<file path="config.mk">
export PLATFORM = asap7
export DESIGN_NAME = forward_hazard_unit
export DESIGN_NICKNAME = d
export VERILOG_FILES = /design/src/rtl/hazard_pkg.sv /design/src/rtl/rs_match_cell.sv /design/src/rtl/forward_hazard_unit.sv
export SDC_FILE = /design/constraint.sdc
export NUM_CORES = 1
export LEC_CHECK = 0
export ABC_CLOCK_PERIOD_IN_PS = 200
export BUFFER_PORTS_ARGS = -buffer_cell BUFx3_ASAP7_75t_R
export CORE_UTILIZATION = 43
export CORNER = TC
export CTS_CLUSTER_DIAMETER = 25
export DETAILED_ROUTE_END_ITERATION = 16
export GPL_TIMING_DRIVEN = 0
export PLACE_DENSITY = 0.83
export SYNTH_ARGS = -nofsm -noshare
export SYNTH_HDL_FRONTEND = slang
export SYNTH_SLANG_ARGS = --single-unit
</file>
<file path="constraint.sdc">
# times in ps, capacitances in fF
create_clock -name clk_i -period 200 [get_ports clk_i]
set_clock_uncertainty 15 [all_clocks]
set_input_delay 20 -clock clk_i [delete_from_list [all_inputs] [get_ports clk_i]]
set_output_delay 20 -clock clk_i [all_outputs]
set_load 1 [all_outputs]
</file>
<file path="src/rtl/hazard_pkg.sv">
// Shared encodings for the forwarding/hazard unit: operand select codes and
// load-use stall FSM states.
package hazard_pkg;

    typedef enum logic [1:0] {
        FWD_NONE = 2'b00,
        FWD_MEM  = 2'b01,
        FWD_WB   = 2'b10
    } fwd_sel_e;

    typedef enum logic {
        ST_IDLE  = 1'b0,
        ST_STALL = 1'b1
    } hz_state_e;

endpackage

</file>
<file path="src/rtl/rs_match_cell.sv">
// One source operand compared against one pipeline stage destination, with
// valid/write-enable gating and optional hard-wired x0 exclusion.
module rs_match_cell #(
    parameter int ADDR_W      = 5,
    parameter bit ZERO_REG_HW = 1'b1
) (
    input  logic              id_valid_i,
    input  logic              rs_used_i,
    input  logic [ADDR_W-1:0] rs_addr_i,
    input  logic              stg_valid_i,
    input  logic [ADDR_W-1:0] rd_addr_i,
    input  logic              reg_write_i,
    output logic              hit_o
);

    logic rd_is_zero;

    assign rd_is_zero = (rd_addr_i == '0);

    assign hit_o = id_valid_i & rs_used_i & stg_valid_i & reg_write_i &
                   (rd_addr_i == rs_addr_i) & ~(ZERO_REG_HW & rd_is_zero);

endmodule

</file>
<file path="src/rtl/forward_hazard_unit.sv">
// Decode-stage hazard detector: registered per-source EX operand forwarding
// selects plus a load-use stall FSM with programmable bubble count.
import hazard_pkg::*;

module forward_hazard_unit #(
    parameter int NUM_SRC        = 2,
    parameter int ADDR_W         = 5,
    parameter int LOAD_STALL_CYC = 1,
    parameter bit ZERO_REG_HW    = 1'b1
) (
    input  logic                      clk_i,
    input  logic                      reset_i,
    input  logic                      id_valid_i,
    input  logic [NUM_SRC*ADDR_W-1:0] id_rs_addr_i,
    input  logic [NUM_SRC-1:0]        id_rs_used_i,
    input  logic                      ex_valid_i,
    input  logic [ADDR_W-1:0]         ex_rd_addr_i,
    input  logic                      ex_reg_write_i,
    input  logic                      ex_is_load_i,
    input  logic                      mem_valid_i,
    input  logic [ADDR_W-1:0]         mem_rd_addr_i,
    input  logic                      mem_reg_write_i,
    output logic [2*NUM_SRC-1:0]      fwd_sel_o,
    output logic                      stall_o,
    output logic                      bubble_o,
    output logic                      stall_active_o
);

    localparam logic [2:0] CNT_INIT = 3'(LOAD_STALL_CYC - 1);

    logic [NUM_SRC-1:0]      ex_hit, mem_hit;
    logic                    lu_hit;
    hz_state_e               state_q, state_d;
    logic [2:0]              cnt_q, cnt_d;
    logic [NUM_SRC-1:0][1:0] fwd_q, fwd_d;
    logic                    stall;

    for (genvar i = 0; i < NUM_SRC; i++) begin : g_src
        rs_match_cell #(.ADDR_W(ADDR_W), .ZERO_REG_HW(ZERO_REG_HW)) u_ex (
            .id_valid_i (id_valid_i),
            .rs_used_i  (id_rs_used_i[i]),
            .rs_addr_i  (id_rs_addr_i[i*ADDR_W +: ADDR_W]),
            .stg_valid_i(ex_valid_i),
            .rd_addr_i  (ex_rd_addr_i),
            .reg_write_i(ex_reg_write_i),
            .hit_o      (ex_hit[i])
        );
        rs_match_cell #(.ADDR_W(ADDR_W), .ZERO_REG_HW(ZERO_REG_HW)) u_mem (
            .id_valid_i (id_valid_i),
            .rs_used_i  (id_rs_used_i[i]),
            .rs_addr_i  (id_rs_addr_i[i*ADDR_W +: ADDR_W]),
            .stg_valid_i(mem_valid_i),
            .rd_addr_i  (mem_rd_addr_i),
            .reg_write_i(mem_reg_write_i),
            .hit_o      (mem_hit[i])
        );
    end

    assign lu_hit = |(ex_hit & {NUM_SRC{ex_is_load_i}});

    always_ff @(posedge clk_i) begin
        if (reset_i) begin
            state_q <= ST_IDLE;
            cnt_q   <= '0;
        end else begin
            state_q <= state_d;
            cnt_q   <= cnt_d;
        end
    end

    // A single-bubble stall never enters STALL: the load reaches MEM next edge
    // and the same source then resolves as an ordinary MEM forward.
    always_comb begin
        state_d = state_q;
        cnt_d   = cnt_q;
        unique case (state_q)
            ST_IDLE: begin
                if (lu_hit && LOAD_STALL_CYC > 1) begin
                    state_d = ST_STALL;
                    cnt_d   = CNT_INIT;
                end
            end
            ST_STALL: begin
                cnt_d = cnt_q - 3'd1;
                if (cnt_q == 3'd1) state_d = ST_IDLE;
            end
            default: state_d = ST_IDLE;
        endcase
    end

    always_comb begin
        stall          = 1'b0;
        stall_active_o = 1'b0;
        unique case (state_q)
            ST_IDLE:  stall = lu_hit;
            ST_STALL: begin
                stall          = 1'b1;
                stall_active_o = 1'b1;
            end
            default:  stall = 1'b0;
        endcase
        if (reset_i) stall = 1'b0;
    end

    assign stall_o  = stall;
    assign bubble_o = stall;

    always_comb begin
        fwd_d = '0;
        for (int i = 0; i < NUM_SRC; i++) begin
            if (ex_hit[i])       fwd_d[i] = FWD_MEM;
            else if (mem_hit[i]) fwd_d[i] = FWD_WB;
            else                 fwd_d[i] = FWD_NONE;
        end
        if (stall) fwd_d = '0;
    end

    always_ff @(posedge clk_i) begin
        if (reset_i) fwd_q <= '0;
        else         fwd_q <= fwd_d;
    end

    assign fwd_sel_o = fwd_q;

endmodule

</file>
# Word-level counts from Yosys, hierarchy flattened

Cells that the tools add are included.

Bits in registers: 8
Input port bits: 30
Output and inout bits: 7
Word-level logic and storage cells: 49

Add/sub/neg operators: 1
Eq/ne operators: 5
Muxes and demuxes: 8
Bitwise gates (word level): 22
Reductions and logical operators: 7

Operator list:

| kind                                                               | number |
|---|---|
| 5-bit == test                                                      | 4 |
| 1-bit AND                                                          | 18 |
| 5-bit zero test                                                    | 2 |
| 2-bit OR reduction                                                 | 3 |
| 3-bit OR reduction                                                 | 2 |
| 1-bit two-way mux                                                  | 5 |
| 2-bit two-way mux                                                  | 2 |
| 3-bit by 1-bit == test with 1-bit output, second input constant    | 1 |
| 1-bit NOT                                                          | 3 |
| 3-bit by 1-bit subtractor with 3-bit output, second input constant | 1 |
| 2-bit AND                                                          | 1 |
| 1-bit case mux with 2 select lines                                 | 1 |

# Longest topological paths before layout

Depth after elaboration: 10
Depth in mapped cells: 5
Gate-level depth less buffers: 4

# Modules after synthesis

A second synthesis with hierarchy kept.

Cells, all modules: 83
Area, all modules: 10.600 sq um

Modules (own cells, without submodules):

| module              | times used | cells an instance | area an instance (sq um) | seq. area each (sq um) |
|---|---|---|---|---|
| rs_match_cell       | 4          | 11                | 1.371                    | 0.000 |
| forward_hazard_unit | 1          | 39                | 5.118                    | 2.333 |

# Worst setup path before layout

OpenSTA, ideal clock, no wires.

Path kind: input port to output port
Start point: input ex_rd_addr_i[1]
End point: output stall_o
Arrival time: 184.7 ps
Required time: 165.0 ps
Slack: -19.7 ps
Stages on the path: 5
Buffers on the path: 1
Path through: OR5x2 AND5x1 AND5x1 OA31x2 BUFx2

Cells in the longest elaborated chain, start to end: 7
Elaborated cells between the ends (all ways): 12
Those cells by class: 2 x eq/ne; 2 x mux; 6 x bitwise; 2 x reduce/logical

RTL lines:

| item                                                    | RTL line                                 | source |
|---|---|---|
| start: declaration                                      | forward_hazard_unit.sv:17                | `input logic [ADDR_W-1:0] ex_rd_addr_i,` |
| 5-bit == test / 5-bit zero test (equally long branches) | rs_match_cell.sv:21, rs_match_cell.sv:18 |  |
| 1-bit AND / 1-bit NOT (equally long branches)           | rs_match_cell.sv:20, rs_match_cell.sv:21 |  |
| 1-bit AND                                               | rs_match_cell.sv:21                      | `(rd_addr_i == rs_addr_i) & ~(ZERO_REG_HW & rd_is_zero);` |
| 2-bit AND *                                             | forward_hazard_unit.sv:59                | `assign lu_hit = \|(ex_hit & {NUM_SRC{ex_is_load_i}});` |
| 2-bit OR reduction *                                    | forward_hazard_unit.sv:59                |  |
| 1-bit case mux with 2 select lines *                    | forward_hazard_unit.sv:94                | `unique case (state_q)` |
| 1-bit two-way mux *                                     | forward_hazard_unit.sv:102               | `if (reset_i) stall = 1'b0;` |
| end: declaration                                        | forward_hazard_unit.sv:24                | `output logic stall_o,` |

Mark *: on every way between the ends. The rest lies on a longest branch, timed or not.

# Final worst setup path

Start point: input ex_rd_addr_i[0]
End point: output stall_o

Same word-level chain as after synthesis.

==> impl_metrics.py <==
metrics = {
    "worst_setup_path": {
        "cp.arrival_ps": 205,
        "end_kind": "primary output",
        "critPathKind": "primary input to primary output",
        "timing.rr.start": "state_q",
        "crit_path_max_fanout": 3,
        "slowest_stage": "AND5x1",
        "path_cells": "BUFx12f > XNOR2x2 > AND5x1 > AND5x1 > OA31x2 > BUFx3 > BUFx6f",
        "slowest_delay_ps": 40,
        "cp.required_ps": 165,
        "reg2reg_slack_ps": 2,
        "r2r-end": "fwd_sel_o[3]",
        "rr_worst_depth": 4,
        "critPathLaunchType": "primary input",
        "path_common_cell": "AND5x1",
        "crit_start": "ex_rd_addr_i[0]",
    },
    "floorplanning": {
        "die_h_um": 6.94,
        "io_pins": 37,
        "core_area_sq_um": 22.3,
        "dieArea_sq_um": 48.1,
        "start_util": 0.470,
        "row_count": 17,
        "chipWidth_um": 6.94,
    },
    "sta": {
        "grt_setup_unrepaired": "true",
        "max_slew.worst_pin.slew_ps": 48.4,
        "finalSetupViolCount": 2,
        "period_share": 1.20,
        "finalCriticalPeriod_ps": 240,
        "maxSlewHeadroom": 0.849,
        "max_freq_mhz": 4170,
        "fin_ws_ps": -39.6,
        "slew_violations": 0,
        "hold_violations": 0,
    },
    "detailed_routing": {
        "vias": 897,
        "drc": 0,
        "finalWirelength_um": 236,
        "routedWlPerCell_um": 1.46,
        "antenna_left": 0,
        "vias_per_cell": 5.54,
        "firstDrtPassIters": 2,
        "first_iter_violations": 6,
    },
    "clock_network": {
        "insertion_delay_ps": 38,
        "clkTransAtPathRegs_ps": 14,
        "clockBufferDepth": 2,
        "cts_root_buf": "BUFx2",
        "htreeDepth": 1,
        "cts_buffers": 3,
        "cts_tree": "built",
        "cts.sinks": 8,
    },
    "run_status": {
        "violations": "negative setup slack",
        "outcome": "finished with violations",
    },
    "placed_design": {
        "pre_cts_ws_ps": -49.5,
        "post_dp_cell_area_sq_um": 14.7,
        "gp_congestion": 0.486,
        "place.port_buffers": 36,
        "dp_cells": 149,
        "dpl.hpwl_um": 197,
    },
    "cells_and_area": {
        "drive_above_1_share": 0.695,
        "nNetsFinal": 160,
        "syn2layout_area_growth_pct": 60.2,
        "antenna_cells": 0,
        "final_core_util": 0.753,
        "stdcell_area_sq_um": 16.8,
        "fin_cells": 162,
        "fill_cells": 91,
    },
    "grt": {
        "grt_pass1_wl_um": 381,
        "grt_usage": 0.0621,
        "grt_max_degree": 6,
        "grt-ovfl-total": 0,
        "grt_pass1_vias": 932,
    },
    "pwr": {
        "p_per_area_nw_per_um2": 7870,
        "leakagePower_nw": 16.6,
        "p_sw_frac": 0.254,
        "p_total_uw": 132,
        "p_int_uw": 98.5,
        "p_sw_uw": 33.6,
        "p_comb_frac": 0.409,
        "ir_drop_mv": 4.12,
        "clockPowerShare": 0.230,
        "seq_power_share": 0.361,
    },
    "synthesis": {
        "syn_area_per_cell_sq_um": 0.133,
        "synthFlopType": "DFFHQNx1",
        "seq_area_frac_synth": 0.223,
        "synth_fp_nets": 109,
        "yosys.area.top_type": "XNOR2x2",
        "synthTopCellsByArea": "XNOR2x2 23%, DFFHQNx1 22%, XOR2x2 9.2%, AND2x2 4.2%, INVx1 4.2%",
        "synth_common_cells": "15 x XNOR2x2, 10 x INVx1, 8 x DFFHQNx1",
        "synth_most_common_cell": "XNOR2x2",
        "ys_async_sr_fraction": 0,
        "synth.top_cell.area_share": 0.229,
        "ys_ff_latch": 8,
        "yosysUniqueCellTypes": 23,
        "syn-cell-area_sq_um": 10.5,
        "ys_warn_count": 1,
        "postSynthCellCount": 79,
    },
    "worst_hold_path": {
        "hold_start": "reset_i",
        "whs_endpoint": "cnt_q[1]",
        "min_path_type": "primary input to register",
        "holdPathStages": 3,
    },
    "flow_run": {
        "max_cap_viol_count": 0,
    },
}
power by group through the flow:
stage	Combinational [mW]	Clock [mW]	Sequential [mW]
4_1_cts	0.0518	0.0303	0.0477
2_1_floorplan	0.0262	0	0.0491
3_5_place_dp	0.0467	0	0.0491
6_report	0.0540	0.0304	0.0477
3_3_place_gp	0.0461	0	0.0491
5_1_grt	0.0557	0.0327	0.0476
per-layer routing:
| metal | vias up | wire length (um) | track usage |
|---|---|---|---|
| M6 | 0 | 0 | 0 |
| M1 | 370 | - | - |
| M3 | 57 | 111 | 0.124 |
| M4 | 21 | 23 | 0.0399 |
| M5 | 0 | 20 | 0.0338 |
| M7 | - | 0 | 0 |
| M2 | 449 | 80 | 0.107 |
logic make-up (layout without fill, tap and decap cells):
| group | count (synthesis) | count (layout) | synth area share |
|---|---|---|---|
| compound gates | 7 | 7 | 0.0834 |
| flops | 8 | 8 | 0.223 |
| xor+xnor | 21 | 21 | 0.321 |
| buf+inv | 11 | 60 | 0.0487 |
| simple gates | 32 | 32 | 0.324 |
per-stage QoR:
stage               TNS, ps  hold WS, ps
floorplan             -10.3         12.6
global placement       -124         31.8
detailed placement     -124         31.7
CTS                   -62.3         1.56
global route          -69.5         1.71
finish                -64.5         2.27
registers in the layout, indices dropped and copies added (netlist names):
signal	count
cnt_q	3
fwd_sel_o	4
state_q	1
critical path, delay by kind of cell:
family / cells / cell delay (ps)
and+or+nand+nor: 2 / 79
AOI/OAI and AO/OA: 1 / 29
buffers and inverters: 3 / 45
xor gates and xnor gates: 1 / 29
repair_timing:
item / 4_1_cts / 5_1_grt
setup buffers: 5 / 5
hold buffers: 2 / 0
pin swaps: 4 / 6
endpoints found under the hold margin: 3 / 0
setup endpoints to repair: 2 / 4
gates resized for setup: 14 / 3
cells in the final DEF (no fill, tap or decap), drive strengths merged:
cell and count:
AND2 5, AND3 2, AND4 5, AND5 3, AOI21 2, BUF 50
DFFHQN 8, INV 10, NAND2 4, NAND3 2, NOR2 3, OA21 3
OA211 1, OA31 1, OR3 3, OR4 3, OR5 2, XNOR2 15
XOR2 6
worst max-delay path by stage:
stage / end / cells past startpoint
after floorplan: stall_o / 5
after global placement: stall_o / 7
after detailed placement: stall_o / 7
after CTS: stall_o / 7
after global routing: stall_o / 7
final: stall_o / 7
layout make-up:
class	instances	area (sq um)	area share
flip-flops and latches	8	2.33	0.139
plain buffers	1	0.0875	0.00521
repair buffers	46	4.78	0.285
well taps	34	0.991	0.0590
inverters	10	0.452	0.0269
multi-input cells	60	7.93	0.472
clock buffers	3	0.219	0.0130
(Power assumes the default switching activity.)
